==> src/rtl/dmem_byte_sequencer.sv <==
// Load/store sequencer onto a byte-wide dual-port RAM, two byte lanes per cycle.
// Optional misalignment trap: define DMEM_MISALIGN_TRAP_EN.

module dmem_byte_lane #(
  parameter int ADDR_W = 15
) (
  input  logic              clk,
  input  logic              rst,
  input  logic              ld_i,
  input  logic [ADDR_W-1:0] addr_i,
  input  logic [7:0]        wdata_i,
  input  logic              we_i,
  output logic [ADDR_W-1:0] addr_o,
  output logic [7:0]        wdata_o,
  output logic              we_o
);
  logic [ADDR_W-1:0] addr_q;
  logic [7:0]        wdata_q;
  logic              we_q;

  // Address/data hold between loads; the strobe lasts exactly one cycle.
  always_ff @(posedge clk or posedge rst) begin
    if (rst) begin
      addr_q  <= '0;
      wdata_q <= '0;
      we_q    <= 1'b0;
    end else if (ld_i) begin
      addr_q  <= addr_i;
      wdata_q <= wdata_i;
      we_q    <= we_i;
    end else begin
      we_q    <= 1'b0;
    end
  end

  assign addr_o  = addr_q;
  assign wdata_o = wdata_q;
  assign we_o    = we_q;
endmodule

module dmem_byte_sequencer #(
  parameter int ADDR_W = 15
) (
  input  logic              clk,
  input  logic              rst,
  input  logic              req_valid_i,
  output logic              req_ready_o,
  input  logic              req_we_i,
  input  logic [1:0]        req_size_i,
  input  logic              req_unsigned_i,
  input  logic [31:0]       req_addr_i,
  input  logic [31:0]       req_wdata_i,
  output logic              rsp_valid_o,
  output logic [31:0]       rsp_rdata_o,
  output logic              rsp_err_o,
  output logic [ADDR_W-1:0] ram_addr_a_o,
  output logic [7:0]        ram_wdata_a_o,
  output logic              ram_we_a_o,
  input  logic [7:0]        ram_rdata_a_i,
  output logic [ADDR_W-1:0] ram_addr_b_o,
  output logic [7:0]        ram_wdata_b_o,
  output logic              ram_we_b_o,
  input  logic [7:0]        ram_rdata_b_i
);
  localparam int NUM_LANES = 2;

  typedef enum logic [2:0] {IDLE, ISSUE0, ISSUE1, CAPT, DONE} state_e;

  typedef struct packed {
    logic              we;
    logic [1:0]        size;
    logic              uns;
    logic [ADDR_W-1:0] base;
    logic [15:0]       wdata_hi;
  } req_t;

  state_e state_q, state_d;
  req_t   req_q, req_d;
  logic [31:0] rd_q, rd_d;
  logic [31:0] ext;
  logic        accept, trap, is_word;
  logic        lane_ld;
  logic [NUM_LANES-1:0][ADDR_W-1:0] lane_addr_d, lane_addr_q;
  logic [NUM_LANES-1:0][7:0]        lane_wdata_d, lane_wdata_q, lane_rdata;
  logic [NUM_LANES-1:0]             lane_we_d, lane_we_q;
  logic                             unused_addr_hi;

  assign unused_addr_hi = ^req_addr_i[31:ADDR_W];
  assign req_ready_o    = (state_q == IDLE);
  assign accept         = req_valid_i & req_ready_o;
  assign is_word        = req_q.size[1];
  assign lane_rdata     = {ram_rdata_b_i, ram_rdata_a_i};

`ifdef DMEM_MISALIGN_TRAP_EN
  logic err_q;

  assign trap = (req_size_i == 2'b01 && req_addr_i[0]) ||
                (req_size_i[1] && req_addr_i[1:0] != 2'b00);

  always_ff @(posedge clk or posedge rst) begin
    if (rst)         err_q <= 1'b0;
    else if (accept) err_q <= trap;
  end

  assign rsp_err_o = (state_q == DONE) & err_q;
`else
  assign trap      = 1'b0;
  assign rsp_err_o = 1'b0;
`endif

  always_ff @(posedge clk or posedge rst) begin
    if (rst) begin
      state_q <= IDLE;
      req_q   <= '0;
      rd_q    <= '0;
    end else begin
      state_q <= state_d;
      req_q   <= req_d;
      rd_q    <= rd_d;
    end
  end

  always_comb begin
    state_d      = state_q;
    req_d        = req_q;
    rd_d         = rd_q;
    lane_ld      = 1'b0;
    lane_addr_d  = '0;
    lane_wdata_d = '0;
    lane_we_d    = '0;
    case (state_q)
      IDLE: begin
        if (accept) begin
          req_d.we       = req_we_i;
          req_d.size     = req_size_i;
          req_d.uns      = req_unsigned_i;
          req_d.base     = req_addr_i[ADDR_W-1:0];
          req_d.wdata_hi = req_wdata_i[31:16];
          // Cleared so trapped and store responses read back as zero.
          rd_d           = '0;
          if (trap) begin
            state_d = DONE;
          end else begin
            state_d = ISSUE0;
            lane_ld = 1'b1;
            for (int l = 0; l < NUM_LANES; l++) begin
              lane_addr_d[l]  = req_addr_i[ADDR_W-1:0] + ADDR_W'(l);
              lane_wdata_d[l] = req_wdata_i[8*l +: 8];
            end
            lane_we_d[0] = req_we_i;
            lane_we_d[1] = req_we_i & (req_size_i != 2'b00);
          end
        end
      end
      ISSUE0: begin
        if (is_word) begin
          state_d = ISSUE1;
          lane_ld = 1'b1;
          for (int l = 0; l < NUM_LANES; l++) begin
            lane_addr_d[l]  = req_q.base + ADDR_W'(2 + l);
            lane_wdata_d[l] = req_q.wdata_hi[8*l +: 8];
            lane_we_d[l]    = req_q.we;
          end
        end else begin
          state_d = req_q.we ? DONE : CAPT;
        end
      end
      ISSUE1: begin
        // First pair's read data lands while the second pair is issued.
        if (!req_q.we) rd_d[15:0] = lane_rdata;
        state_d = req_q.we ? DONE : CAPT;
      end
      CAPT: begin
        if (is_word) rd_d[31:16] = lane_rdata;
        else         rd_d[15:0]  = lane_rdata;
        state_d = DONE;
      end
      DONE:    state_d = IDLE;
      default: state_d = IDLE;
    endcase
  end

  for (genvar l = 0; l < NUM_LANES; l++) begin : g_lane
    dmem_byte_lane #(.ADDR_W(ADDR_W)) u_lane (
      .clk     (clk),
      .rst     (rst),
      .ld_i    (lane_ld),
      .addr_i  (lane_addr_d[l]),
      .wdata_i (lane_wdata_d[l]),
      .we_i    (lane_we_d[l]),
      .addr_o  (lane_addr_q[l]),
      .wdata_o (lane_wdata_q[l]),
      .we_o    (lane_we_q[l])
    );
  end

  assign ram_addr_a_o  = lane_addr_q[0];
  assign ram_wdata_a_o = lane_wdata_q[0];
  assign ram_we_a_o    = lane_we_q[0];
  assign ram_addr_b_o  = lane_addr_q[1];
  assign ram_wdata_b_o = lane_wdata_q[1];
  assign ram_we_b_o    = lane_we_q[1];

  always_comb begin
    ext = rd_q;
    case (req_q.size)
      2'b00:   ext = {{24{rd_q[7]  & ~req_q.uns}}, rd_q[7:0]};
      2'b01:   ext = {{16{rd_q[15] & ~req_q.uns}}, rd_q[15:0]};
      default: ext = rd_q;
    endcase
  end

  assign rsp_valid_o = (state_q == DONE);
  assign rsp_rdata_o = (state_q == DONE && !req_q.we) ? ext : 32'h0;
endmodule

==> config.mk <==
export PLATFORM = ihp-sg13g2
export DESIGN_NAME = dmem_byte_sequencer
export DESIGN_NICKNAME = d
export VERILOG_FILES = /design/src/rtl/dmem_byte_sequencer.sv
export SDC_FILE = /design/constraint.sdc
export NUM_CORES = 1
export LEC_CHECK = 0
export CAP_MARGIN = 10
export CORE_UTILIZATION = 35
export DETAILED_ROUTE_END_ITERATION = 7
export DONT_BUFFER_PORTS = 1
export GPL_ROUTABILITY_DRIVEN = 0
export PLACE_DENSITY = 0.61
export SLEW_MARGIN = 0
export SYNTH_ARGS = -nofsm -noshare
export SYNTH_HDL_FRONTEND = slang
export SYNTH_HIERARCHICAL = 1
export SYNTH_SLANG_ARGS = --single-unit
==> constraint.sdc <==
create_clock -name clk -period 2.02 [get_ports clk]
set_input_delay 0 -clock clk [delete_from_list [all_inputs] [get_ports clk]]
set_output_delay 0 -clock clk [all_outputs]
set_load 0.01 [all_outputs]
# Word level (Yosys, flattened, before mapping)
# Index checks and enable logic that the tools add are counted.
[totals] wordCells=67 in_bits=87 regBits=118
[classes] eq_ne=9 add_sub_neg=3 bitwise=5 reduce_logical=10 n_mux=26
[op_table] cell="$mux W16" count=5
[op_table] cell="$mux W32" count=2
[op_table] cell="$pmux W16 S2" count=2
[op_table] cell="$pmux W32 S2" count=1
[op_table] cell="$mux W30" count=2
[op_table] cell="$pmux W30 S2" count=1
[op_table] cell="$pmux W16 S3" count=1
[op_table] cell="$add A15 B2 Y15 const B" count=2
[op_table] cell="$add A15 B1 Y15 const B" count=1
[op_table] cell="$pmux W3 S4" count=1
[op_table] cell="$mux W3" count=3
[op_table] cell="$eq A3 B2 Y1 const B" count=2
[op_table] cell="$ne A2 B2 Y1 const B" count=3
[op_table] cell="$and A1 B1 Y1" count=4
[op_table] cell="$mux W1" count=4
[op_table] cell="$mux W2" count=2
[op_table] cell="$pmux W2 S2" count=1
[op_table] cell="$reduce_and A4 Y1" count=1
[op_table] cell="$reduce_bool A2 Y1" count=2
[op_table] cell="$eq A3 B1 Y1 const B" count=1
[op_table] cell="$eq A3 B3 Y1 const B" count=1
[op_table] cell="$logic_not A3 Y1" count=1
[op_table] cell="$reduce_and A3 Y1" count=1
[op_table] cell="$reduce_bool A3 Y1" count=1
[op_table] cell="other kinds (8)" count=8

# Longest topological paths before layout
# Gate-level depths: netlist of the first run.
[depth] word_depth=5 ltp_mapped=10 depth_no_buf=5

# Hierarchy
# The synthesis of the first run kept the hierarchy.
[modules_own_cells] module="dmem_byte_sequencer" cells_each=530 area_each_um2=8356.4 n_inst=1
[modules_own_cells] module="dmem_byte_lane" cells_each=52 area_each_um2=1750.9 n_inst=2

# Worst setup path after synthesis of the first run
# OpenSTA, ideal clock, no wires.
[synth_path] path_kind="register -> register" from="register state_q[1]" to="register g_lane[0].u_lane.addr_q[10]" path_stages_with_launch=11 setup_ps=118 n_path_buf=6 path_slack_ps=650 t_arrival_ps=1251 required_time_ps=1902 period_less_slack_ps=1370 path_cell_list="dfrbpq_1 > buf_8 > nand3b_1 > buf_1 > or2_1 > buf_2 > buf_2 > nand2_1 > buf_16 > buf_16 > mux2_1"
[synth_between] elab_chain_len=4 elab_cells_between_ends=7
[synth_rtl] element="from (decl)" line="77" rtl="state_e state_q, state_d;"
[synth_rtl] element="from (signal assigned)" line="117" rtl="state_q <= state_d;"
[synth_rtl] element="$logic_not A3 Y1" line="89, 131"
[synth_rtl] element="$and A1 B1 Y1" line="90" rtl="assign accept = req_valid_i & req_ready_o;"
[synth_rtl] element="$mux W1" line="133" rtl="if (accept) begin"
[synth_rtl] element="$pmux W1 S2 (*)" line="131" rtl="case (state_q)"
[synth_rtl] element="named net lane_ld" line="82" rtl="logic lane_ld;"
[synth_rtl] element="to (signal assigned)" line="28" rtl="addr_q <= addr_i;"
[synth_rtl] element="to (decl)" line="17" rtl="logic [ADDR_W-1:0] addr_q;"
# Mark *: on every way through the listed nets, which the timed path passes. The rest lies on a longest branch.
# A chain may end at the register's enable or synchronous reset.

# Worst setup path after layout of the first run
[layout_path] from="register state_q[0]" to="output rsp_rdata_o[25]"
[layout_between] elab_chain_len=3
[layout_rtl] element="$eq A3 B3 Y1" line="214" rtl="assign rsp_rdata_o = (state_q == DONE && !req_q.we) ? ext : 32'h0;"
[layout_rtl] element="$logic_and A1 B1 Y1" line="214"
[layout_rtl] element="$mux W32" line="214"
[layout_rtl] element="to (decl)" line="54" rtl="output logic [31:0] rsp_rdata_o,"
# Every way passes these cells.

==> metrics.md, run 1 <==
| Metric | Value |
|---|---|
| First-pass GRT wire length | 40.9 mm |
| Die area | 48000 sq um |
| CP startpoint | state_q[0] |
| Inst Count DP | 646 |
| Non-Filler Instances | 785 |
| Pin count of the biggest net entering global routing | 17 |
| Outcome | complete, but fails checks |
| Fin worst setup slack | 0.323 ns |
| RSZ-0062 raised after global routing | no |
| Syn Inst Count | 634 |
| Share of cells above drive strength 1 | 0.0917 |
| Initial antenna violation count | 0 |
| Clock-pin slew on the worst setup and hold paths | 0.03 ns |
| Slew @ Worst Pin | 0.430 ns |
| Synthesized area | 11900 sq um |
| Synthesized flop and latch total | 118 |
| CTS Root Cell | buf_8 |
| Tot Pwr | 10.8 mW |
| TNS Setup | 0 ns |
| Reg2Reg Setup Slack | 0.35 ns |
| Num rows | 48 |
| Wire per inst | 34.4 um |
| Port buffer count | 0 |
| Worst hold path type | in2reg |
| Total gr overflow | 0 |
| Largest cells by area after synthesis | dfrbpq_1, mux2_1, o21ai_1 |
| Number of global-route vias before repair | 5452 |
| Final Max Slew Viols | 0 |
| # setup viols final | 0 |
| Syn avg cell area | 18.7 sq um |
| Synth cell types | 36 |
| Net count, final | 864 |
| Remaining antenna violation count | 0 |
| Max-cap check violation count | 0 |
| Power per cell area | 752 nW/um^2 |
| Min cycle time layout | 1.70 ns |
| I/O pin count | 170 |
| CTS sink count | 118 |
| Layout area overhead | 21.2% |
| H-tree Lvls | 5 |
| WS Path Type | reg2out |
| Die Y | 219 um |
| Failing checks | max-fanout violations |
| Drt first-iter violations | 251 |
| Post-synth top flop | dfrbpq_1 |
| Place WS | 0.464 ns |
| Yosys top cell area share | 0.487 |
| Post-CTS Setup Bufs | 0 |
| Crit path DAT | 1.70 ns |
| Post-synthesis sequential area ratio | 0.487 |
| Chip Width | 219 um |
| Max-fanout violation count | 1 |
| Worst Setup Start Kind | register |
| Start point of the worst hold path | req_addr_i[7] |
| CP Data Required Time | 2.02 ns |
| Clk buf depth | 3 |
| Worst setup EP type | primary output |
| Antenna diode count | 0 |
| GRT Util Overall | 0.0756 |
| Clock latency on the worst-skew pair | 0.37 ns |
| Well Taps | 0 |
| Final Hold Vio Count | 0 |
| Cts bufs inserted | 49 |
| Period utilization | 0.840 |
| Synth Warn # | 5 |
| Initial Util | 0.356 |
| FMAX | 589 MHz |
| Initial DRT Pass Iterations | 4 |
| CTS tree | built |
| VDD IR max | 7.58 mV |
| Post-CTS Hold Buffers | 80 |
| Worst rel slew slack | 0.829 |
| Crit Reg-Reg Startpoint | state_q[2] |
| CP Max Fanout | 8 |
| Post_cts resized | 0 |
| Core area | 33300 sq um |
| Worst r2r path cells | 5 |
| Worst Setup EP | rsp_rdata_o[25] |
| Post-Route Skew | 0.00518 ns |
| WL final | 27.0 mm |
| WHS | 0.0182 ns |
| # DRC | 0 |
| Vias per inst | 6.58 |
| DP HPWL | 20.0 mm |
| Detailed-route via count | 5166 |
| Mapped Nets | 721 |
| Worst r2r dst | req_q[30] |
| Cell accounting for the most synthesized area | dfrbpq_1 |
| Static Leakage | 1290 nW |
where the power goes:
part	switching [mW]	total [mW]	internal, mW
Sequential	0.567	4.98	4.41
Combinational	1.19	2.53	1.34
Clock	0.944	3.30	2.36
critical path, cell delays in order, from the launching register on:
cell and delay [ns]:
dfrbpq_1 0.19, buf_1 0.14, nor2_1 0.16, nand3_1 0.31, buf_1 0.21, buf_1 0.16, a21oi_1 0.17
layout make-up:
| cell class | count | area [sq um] |
|---|---|---|
| fillers | 1956 | 18900 |
| clock inverters | 10 | 54.4 |
| tie cells | 1 | 7.26 |
| clock buffers | 49 | 1500 |
| multi-input cells | 413 | 4940 |
| inverters | 41 | 223 |
| flip-flops and latches | 118 | 5780 |
| repair buffers | 153 | 1870 |
flip-flops by register name, indices dropped and copies added, names as in the netlist:
signal / flops
g_lane.u_lane/wdata_o: 16
is_word: 1
g_lane.u_lane/addr_o: 30
state_q: 3
g_lane.u_lane/we_o: 2
req_q: 34
rd_q: 32
cell families after synthesis:
kind of cell | Yosys count | share of synthesized area
buffers and inverters | 102 | 0.0956
AO/OA/AOI/OAI | 112 | 0.0911
flip-flops | 118 | 0.487
other | 1 | 0.000612
XOR/XNOR | 28 | 0.0343
multiplexers | 102 | 0.157
AND/OR/NAND/NOR | 171 | 0.134
cells in the mapped netlist (6+ instances only):
| cell | count |
|---|---|
| nand4_1 | 11 |
| nand3_1 | 15 |
| mux2_1 | 94 |
| a21oi_1 | 29 |
| nor2_1 | 9 |
| nand2_1 | 45 |
| o21ai_1 | 57 |
| a21o_1 | 6 |
| buf_1 | 14 |
| and2_1 | 43 |
| buf_16 | 7 |
| dfrbpq_1 | 118 |
| a22oi_1 | 18 |
| nor3_1 | 10 |
| mux2_2 | 8 |
| nand3b_1 | 6 |
| buf_2 | 28 |
| xnor2_1 | 23 |
| nor4_1 | 8 |
| buf_8 | 7 |
| inv_1 | 41 |
through the flow:
stage	instance area, sq um	utilization
finish	14400	0.432
global route	14400	0.432
CTS	14400	0.432
detailed placement	11500	0.346
global placement	11500	0.346
floorplan	11900	-
worst min-delay path by stage:
stage / depth (start not counted) / endpoint
after floorplan: 2 / req_q[21]
after global placement: 2 / req_q[20]
after detailed placement: 2 / req_q[17]
after CTS: 4 / g_lane[1].u_lane/addr_o[7]
after global routing: 4 / g_lane[1].u_lane/addr_o[7]
final: 4 / g_lane[1].u_lane/addr_o[7]
cells in the final DEF (no fill, tap or decap), types with 9 or more instances in the layout:
cell type	n
o21ai_1	57
mux2_1	94
a21oi_1	29
a22oi_1	18
nor3_1	10
nand2_1	45
and2_1	43
buf_1	65
buf_8	34
dlygate4sd3_1	80
nor2_1	9
nand3_1	15
xnor2_1	23
dfrbpq_1	118
inv_1	51
nand4_1	11
buf_16	16
routing by layer:
layer | track usage | part of all wire | wire [um] | vias up
Metal5 | 0 | 0 | 0 | -
Metal4 | 0.000459 | 0.028 | 749 | 0
Metal3 | 0.126 | 0.47 | 12600 | 139
Metal2 | 0.181 | 0.50 | 13600 | 2475
Metal1 | - | - | - | 2552
(Power assumes the default switching activity.)
==> run 2: changes to the inputs <==
ABC_AREA = 1   (was not set)
clock period = 1.6 ns   (was 2.02 ns; I/O delays follow)
==> metrics.md, run 2 <==
| Metric | Value |
|---|---|
| Post-Route Skew | 0.0139 ns (was 0.00518 ns) |
| Net count, final | 1069 (was 864) |
| Power per cell area | 938 nW/um^2 (was 752 nW/um^2) |
| Slowest stage delay, CP | 0.25 ns (was 0.31 ns) |
| Crit-path leading delay family | buffers and inverters (unchanged) |
| FMAX | 681 MHz |
| Synth cell types | 29 (was 36) |
| Synthesized flop and latch total | 118 (unchanged) |
| Post-synthesis simple-gate area fraction | 0.289 (was 0.134) |
| Final Max Slew Viols | 0 (unchanged) |
| WHS | 0.0189 ns (was 0.0182 ns) |
| Largest Register | req_q (unchanged) |
| Fill cells | 2056 (was 1956) |
| Worst path slowest cell | dfrbpq_1 (was nand3_1) |
| Core area | 33400 sq um (was 33300 sq um) |
| GRT Util Overall | 0.0739 (was 0.0756) |
| Worst rel slew slack | 0.882 (was 0.829) |
| Synth Warn # | 5 (unchanged) |
| Leading cell type in the layout, fill and taps excluded | nand2_1 (was dfrbpq_1) |
| Number of global-route vias before repair | 5894 (was 5452) |
| Pint | 9.90 mW (was 8.11 mW) |
| CTS tree | built (unchanged) |
| Crit Reg-Reg Startpoint | state_q[2] (unchanged) |
| Post-synthesis xor/xnor area fraction | 0.00366 (was 0.0343) |
| Remaining antenna violation count | 0 (unchanged) |
| Worst setup EP type | primary output (unchanged) |
| Register area | 5780 sq um (about the same) |
| Clock latency on the worst-skew pair | 0.37 ns (about the same) |
| Sequential share of power | 0.463 (was 0.460) |
| Clock-pin slew on the worst setup and hold paths | 0.02 ns (was 0.03 ns) |
| Initial antenna violation count | 0 (unchanged) |
| DP HPWL | 20.6 mm (was 20.0 mm) |
| Most common cell in the netlist | nand2_1 (was dfrbpq_1) |
| Worst r2r dst | rd_q[14] (was req_q[30]) |
| Worst r2r path cells | 12 (was 5) |
| Outcome | complete, but fails checks (unchanged) |
| Die Y | 219 um (about the same) |
| Num rows | 48 (unchanged) |
| Synth cell count leaders | nand2_1, dfrbpq_1, inv_1 (was dfrbpq_1, mux2_1, o21ai_1) |
| CP Max Fanout | 8 (unchanged) |
| CP Buf/Inv Count | 3 (unchanged) |
| Start point of the worst hold path | req_valid_i (was req_addr_i[7]) |
| Chip Width | 219 um (about the same) |
| Drt first-iter violations | 200 (was 251) |
| Reg2Reg Setup Slack | 0.18 ns (was 0.35 ns) |
| Compound-Gate Fraction of Synth Area | 0.111 (was 0.0911) |
| Min cycle time layout | 1.47 ns |
| Inst Count DP | 859 (was 646) |
| Worst Setup Start Kind | register (unchanged) |
| Share of cells above drive strength 1 | 0.177 (was 0.0917) |
| Yosys top cell area share | 0.486 (was 0.487) |
| Layout area overhead | 23.7% (was 21.2%) |
| Total gr overflow | 0 (unchanged) |
| TNS Setup | 0 ns (unchanged) |
| First-pass GRT wire length | 40.6 mm (was 40.9 mm) |
| I/O pin count | 170 (unchanged) |
| VDD IR max | 26.2 mV (was 7.58 mV) |
| Cell accounting for the most synthesized area | dfrbpq_1 (unchanged) |
| Initial Util | 0.356 (about the same) |
| Antenna diode count | 0 (unchanged) |
| H-tree Lvls | 5 (unchanged) |
| CTS Root Cell | buf_8 (unchanged) |
| Detailed-route via count | 5703 (was 5166) |
| Failing checks | max-fanout violations (unchanged) |
| Clk buf depth | 3 (unchanged) |
| Largest cells by area after synthesis | dfrbpq_1, nand2_1, nand2_2 (was dfrbpq_1, mux2_1, o21ai_1) |
| WS Path Type | reg2out (unchanged) |
| Cts bufs inserted | 49 (unchanged) |
| Sw Share | 0.282 (was 0.250) |
| Main combinational cell family by area after synthesis | simple AND/OR/NAND/NOR gates (was multiplexers) |
| CTS sink count | 118 (unchanged) |
| Post-synthesis sequential area ratio | 0.486 (was 0.487) |
| Clock Power Share | 0.301 (was 0.305) |
| Mapped Nets | 902 (was 721) |
| WL final | 26.5 mm (was 27.0 mm) |
| Synthesized area | 11900 sq um (about the same) |
| Period utilization | 0.917 |
| Combinational Power Share | 0.237 (was 0.234) |
| Max-cap check violation count | 0 (unchanged) |
| CP Data Required Time | 1.60 ns (was 2.02 ns) |
| Final Hold Vio Count | 0 (unchanged) |
| Static Leakage | 1260 nW (was 1290 nW) |
| CP Cell Sequence | buf_1, nor2_1, nand3_1, o21ai_1, buf_2, buf_8, a21oi_1, nor2_1 (was buf_1, nor2_1, nand3_1, buf_1, buf_1, a21oi_1) |
| Largest register FFs | 34 (unchanged) |
| # DRC | 0 (unchanged) |
| Most frequent cells in the layout | nand2_1, dfrbpq_1, inv_1 (was dfrbpq_1, mux2_1, dlygate4sd3_1) |
| Well Taps | 0 (unchanged) |
| Syn avg cell area | 14.6 sq um (was 18.7 sq um) |
| Worst hold path type | in2reg (unchanged) |
| Non-Filler Instances | 990 (was 785) |
| Slew @ Worst Pin | 0.296 ns (was 0.430 ns) |
| Initial DRT Pass Iterations | 4 (unchanged) |
| Wire per inst | 26.8 um (was 34.4 um) |
| Port buffer count | 0 (unchanged) |
| Footprint of the multi-input gates | 4840 sq um (was 4940 sq um) |
| Syn Inst Count | 815 (was 634) |
| RSZ-0062 raised after global routing | no (unchanged) |
| Die area | 48100 sq um (was 48000 sq um) |
| Critical Path Most Common Cell | nor2_1 (was buf_1) |
| Post-synth top flop | dfrbpq_1 (unchanged) |
| Hold Path Stages | 4 (unchanged) |
| Max-fanout violation count | 1 (unchanged) |
| Portion of netlist area occupied by mux cells | 0.00153 (was 0.157) |
| # setup viols final | 0 (unchanged) |
| Net Switching | 3.90 mW (was 2.70 mW) |
| Vias per inst | 5.76 (was 6.58) |
| Crit path DAT | 1.47 ns (was 1.70 ns) |
| WHS Endpoint | rd_q[6] (was g_lane[1].u_lane/addr_o[7]) |
| Pin count of the biggest net entering global routing | 17 (unchanged) |
## run 2: cell types whose count changed after synthesis, moves of 21 or more
cell	delta
nand2_1	+119
mux2_1	-93
nand2_2	+84
inv_1	+58
nor2_1	+51
nand3_1	+48
and2_1	-43
o21ai_1	+34
xnor2_1	-21
## run 2: stage by stage
stage               setup slack [ns]  cell area, sq um   util  total power [mW]
global placement               0.180             12000  0.359              9.47
finish                         0.132             14700  0.441              13.8
floorplan                      0.171             11900      -              8.96
CTS                            0.119             14700  0.440              13.9
global route                 0.00975             14700  0.441              14.6
detailed placement             0.136             12000  0.359              9.54
## run 2: worst max path at each step
stage | from | cells past startpoint | slack (ns) | to
final | is_word | 8 | 0.13 | rsp_rdata_o[20]
after global routing | state_q[2] | 7 | 0.01 | rsp_rdata_o[29]
after CTS | state_q[2] | 7 | 0.12 | rsp_rdata_o[29]
after detailed placement | state_q[2] | 12 | 0.14 | rd_q[14]
after global placement | state_q[1] | 11 | 0.18 | g_lane[0].u_lane/addr_o[4]
after floorplan | rst | 1 | 0.17 | is_word
## run 2: power groups by stage
stage | sequential [mW] | clock, mW | combinational [mW]
finish | 6.39 | 4.15 | 3.26
global route | 6.50 | 4.36 | 3.69
CTS | 6.41 | 4.21 | 3.25
detailed placement | 6.44 | 0 | 3.10
global placement | 6.42 | 0 | 3.04
floorplan | 6.21 | 0 | 2.75
## run 2: kinds of logic (layout without fill, tap and decap cells)
kind of cell / Yosys count / after routing
buf+inv: 151 / 326
flops: 118 / 118
simple gates: 398 / 398
mux: 1 / 1
compound gates: 143 / 143
other cells: 1 / 1
xor+xnor: 3 / 3
## run 2: what timing repair did
item,in CTS,in global routing
pin swaps,1,0
endpoints found under the setup margin,10,33
gates resized for setup,0,10
setup buffers,3,0
hold buffers,69,0
endpoints found under the hold margin,126,0
## run 2: final cells by class
type	instances	area share
flip-flops and latches	118	0.393
multi-input cells	545	0.329
repair buffers	162	0.128
clock buffers	49	0.102
inverters	105	0.0433
clock inverters	10	0.00370
tie cells	1	0.000493
## run 2: worst register-to-register path, stage delays in order, from the launching register on
cell      delay, ns
dfrbpq_1       0.18
inv_1          0.09
nand2_2        0.09
inv_2          0.09
nand2_1        0.11
nor2_1         0.08
inv_1          0.05
o21ai_1        0.05
a221oi_1       0.06
buf_2          0.15
buf_1          0.15
buf_1          0.11
o21ai_1        0.08
## run 2: routing by layer
metal / wire [um] / global-route usage / share of wire
Metal5: 7 / 0 / 0.00026
Metal4: 630 / 0.00265 / 0.024
Metal3: 11800 / 0.120 / 0.45
Metal2: 14000 / 0.179 / 0.53
==> run 3: changes to the inputs <==
==> constraint.sdc (replaced) <==
create_clock -name clk -period 1.6 [get_ports clk]
set_input_delay 0.08 -clock clk [delete_from_list [all_inputs] [get_ports clk]]
set_output_delay 0.08 -clock clk [all_outputs]
set_load 0.01 [all_outputs]
==> metrics.md, run 3 (synthesized netlist as in run 2, its figures left out) <==
| Metric | Value |
|---|---|
| Tot Pwr | 13.8 mW (about the same) |
| WL final | 27.3 mm (was 26.5 mm) |
| # setup viols final | 0 (unchanged) |
| Wire per inst | 27.6 um (was 26.8 um) |
| Max-fanout violation count | 1 (unchanged) |
| Static Leakage | 1260 nW (about the same) |
| Chip Width | 219 um (unchanged) |
| Outcome | complete, but fails checks (unchanged) |
| Net Switching | 3.89 mW (was 3.90 mW) |
| # DRC | 0 (unchanged) |
| VDD IR max | 36.9 mV (was 26.2 mV) |
| CP startpoint | is_word (unchanged) |
| Sw Share | 0.282 (about the same) |
| CTS sink count | 118 (unchanged) |
| Leading cell type in the layout, fill and taps excluded | nand2_1 (unchanged) |
| Largest Register | req_q (unchanged) |
| CP Data Required Time | 1.52 ns (was 1.60 ns) |
| Post-Route Skew | 0.0124 ns (was 0.0139 ns) |
| Net count, final | 1067 (was 1069) |
| Worst path slowest cell | dfrbpq_1 (unchanged) |
| Most frequent cells in the layout | nand2_1, dfrbpq_1, inv_1 (unchanged) |
| Worst hold path type | in2reg (unchanged) |
| Final core occ | 0.440 (was 0.441) |
| CP Max Fanout | 8 (unchanged) |
| Num rows | 48 (unchanged) |
| Layout area overhead | 23.5% (was 23.7%) |
| Detailed-route via count | 5655 (was 5703) |
| Die area | 48100 sq um (unchanged) |
| Clock-pin slew on the worst setup and hold paths | 0.02 ns (about the same) |
| Largest register FFs | 34 (unchanged) |
| DP Area | 12000 sq um (about the same) |
| Total gr overflow | 0 (unchanged) |
| Pin count of the biggest net entering global routing | 17 (unchanged) |
| CTS tree | built (unchanged) |
| Final Hold Vio Count | 0 (unchanged) |
| Power per cell area | 941 nW/um^2 (was 938 nW/um^2) |
| CTS Root Cell | buf_8 (unchanged) |
| Sequential share of power | 0.462 (was 0.463) |
| Port buffer count | 0 (unchanged) |
| WHS | 0.0191 ns (was 0.0189 ns) |
| Crit Reg-Reg Startpoint | state_q[2] (unchanged) |
| Period utilization | 0.908 (was 0.917) |
| Final Max Slew Viols | 0 (unchanged) |
| First-pass GRT wire length | 41.5 mm (was 40.6 mm) |
| Fin worst setup slack | 0.148 ns (was 0.132 ns) |
| RSZ-0062 raised after global routing | no (unchanged) |
| Vias per inst | 5.72 (was 5.76) |
| Cts bufs inserted | 49 (unchanged) |
| Worst rel slew slack | 0.898 (was 0.882) |
| Start point of the worst hold path | req_addr_i[10] (was req_valid_i) |
| Initial DRT Pass Iterations | 4 (unchanged) |
| H-tree Lvls | 5 (unchanged) |
| DP HPWL | 20.4 mm (was 20.6 mm) |
| TNS Setup | 0 ns (unchanged) |
| Fin area | 14700 sq um (about the same) |
| Drt first-iter violations | 258 (was 200) |
| Routed wl Metal4 | 823 um (was 630 um) |
| GRT Util Overall | 0.0764 (was 0.0739) |
| Remaining antenna violation count | 0 (unchanged) |
| Inst Count DP | 859 (unchanged) |
| Failing checks | max-fanout violations (unchanged) |
| Well Taps | 0 (unchanged) |
| Die Y | 219 um (unchanged) |
| Metal3 Wirelength | 12.2 mm (was 11.8 mm) |
| Worst setup EP type | primary output (unchanged) |
| Pint | 9.91 mW (was 9.90 mW) |
| Min cycle time layout | 1.45 ns (was 1.47 ns) |
| CP Cell Sequence | inv_1, nand3_1, o21ai_1, buf_4, buf_1, a21oi_1, nor2_1 (was buf_1, nor2_1, nand3_1, o21ai_1, buf_2, buf_8, a21oi_1, nor2_1) |
| Initial Util | 0.356 (unchanged) |
| Clock latency on the worst-skew pair | 0.37 ns (about the same) |
| Slowest stage delay, CP | 0.23 ns (was 0.25 ns) |
| FMAX | 689 MHz (was 681 MHz) |
| Max-cap check violation count | 0 (unchanged) |
| Number of global-route vias before repair | 5857 (was 5894) |
| I/O pin count | 170 (unchanged) |
| Antenna diode count | 0 (unchanged) |
| Crit path DAT | 1.37 ns (was 1.47 ns) |
| Share of cells above drive strength 1 | 0.164 (was 0.177) |
| Core area | 33400 sq um (unchanged) |
| Clock Power Share | 0.302 (was 0.301) |
| Worst Setup Start Kind | register (unchanged) |
| Initial antenna violation count | 0 (unchanged) |
| Metal2 Wirelength | 14.3 mm (was 14.0 mm) |
| Place WS | 0.155 ns (was 0.136 ns) |
| Non-Filler Instances | 988 (was 990) |
| WS Path Type | reg2out (unchanged) |
| Clk buf depth | 3 (unchanged) |
| Slew @ Worst Pin | 0.257 ns (was 0.296 ns) |
| Combinational Power Share | 0.235 (was 0.237) |
-- run 3: metal layers --
metal	GRT usage	share of wire	up-vias
Metal1	-	-	3011
Metal2	0.189	0.52	2523
Metal3	0.122	0.45	119
Metal4	0.00211	0.030	2
Metal5	0	0.00048	-
-- run 3: cell type report --
class                   instances  area (sq um)
inverters                     105           637
tie cells                       1          7.26
multi-input cells             545          4820
repair buffers                160          1870
clock buffers                  49          1500
fillers                      2057         18700
clock inverters                10          54.4
flip-flops and latches        118          5780
-- run 3: power by group through the flow --
stage | registers, mW | logic [mW] | clock network [mW]
global placement | 6.42 | 3.07 | 0
CTS | 6.40 | 3.26 | 4.22
detailed placement | 6.43 | 3.13 | 0
finish | 6.38 | 3.25 | 4.18
floorplan | 6.21 | 2.75 | 0
global route | 6.49 | 3.70 | 4.40
-- run 3: worst paths after layout --
| path | to | slack (ns) | cells past startpoint |
|---|---|---|---|
| max in group asynchronous | g_lane[1].u_lane/wdata_o[7] | 0.92 | 3 |
| worst max register to register | g_lane[1].u_lane/addr_o[4] | 0.17 | 12 |
| worst max-delay path | rsp_rdata_o[26] | 0.15 | 7 |
| min in group asynchronous | g_lane[0].u_lane/addr_o[2] | 0.07 | 1 |
| worst min-delay path | g_lane[1].u_lane/addr_o[13] | 0.02 | 5 |
| worst min register to register | req_q[4] | 0.29 | 2 |
-- run 3: what timing repair did --
item                       in CTS  in global routing
resized for setup               0                  3
hold buffers                   69                  0
setup endpoints to repair      12                  5
setup buffers                   1                  0
hold endpoints to repair      109                  0
pin swaps                       1                  0
-- run 3: worst max-delay path: cells and delay by family, from the launching register on --
kind	cells	cell delay, ns
buffers and inverters	3	0.37
and+or+nand+nor	2	0.26
DFF	1	0.23
AOI/OAI and AO/OA	2	0.16
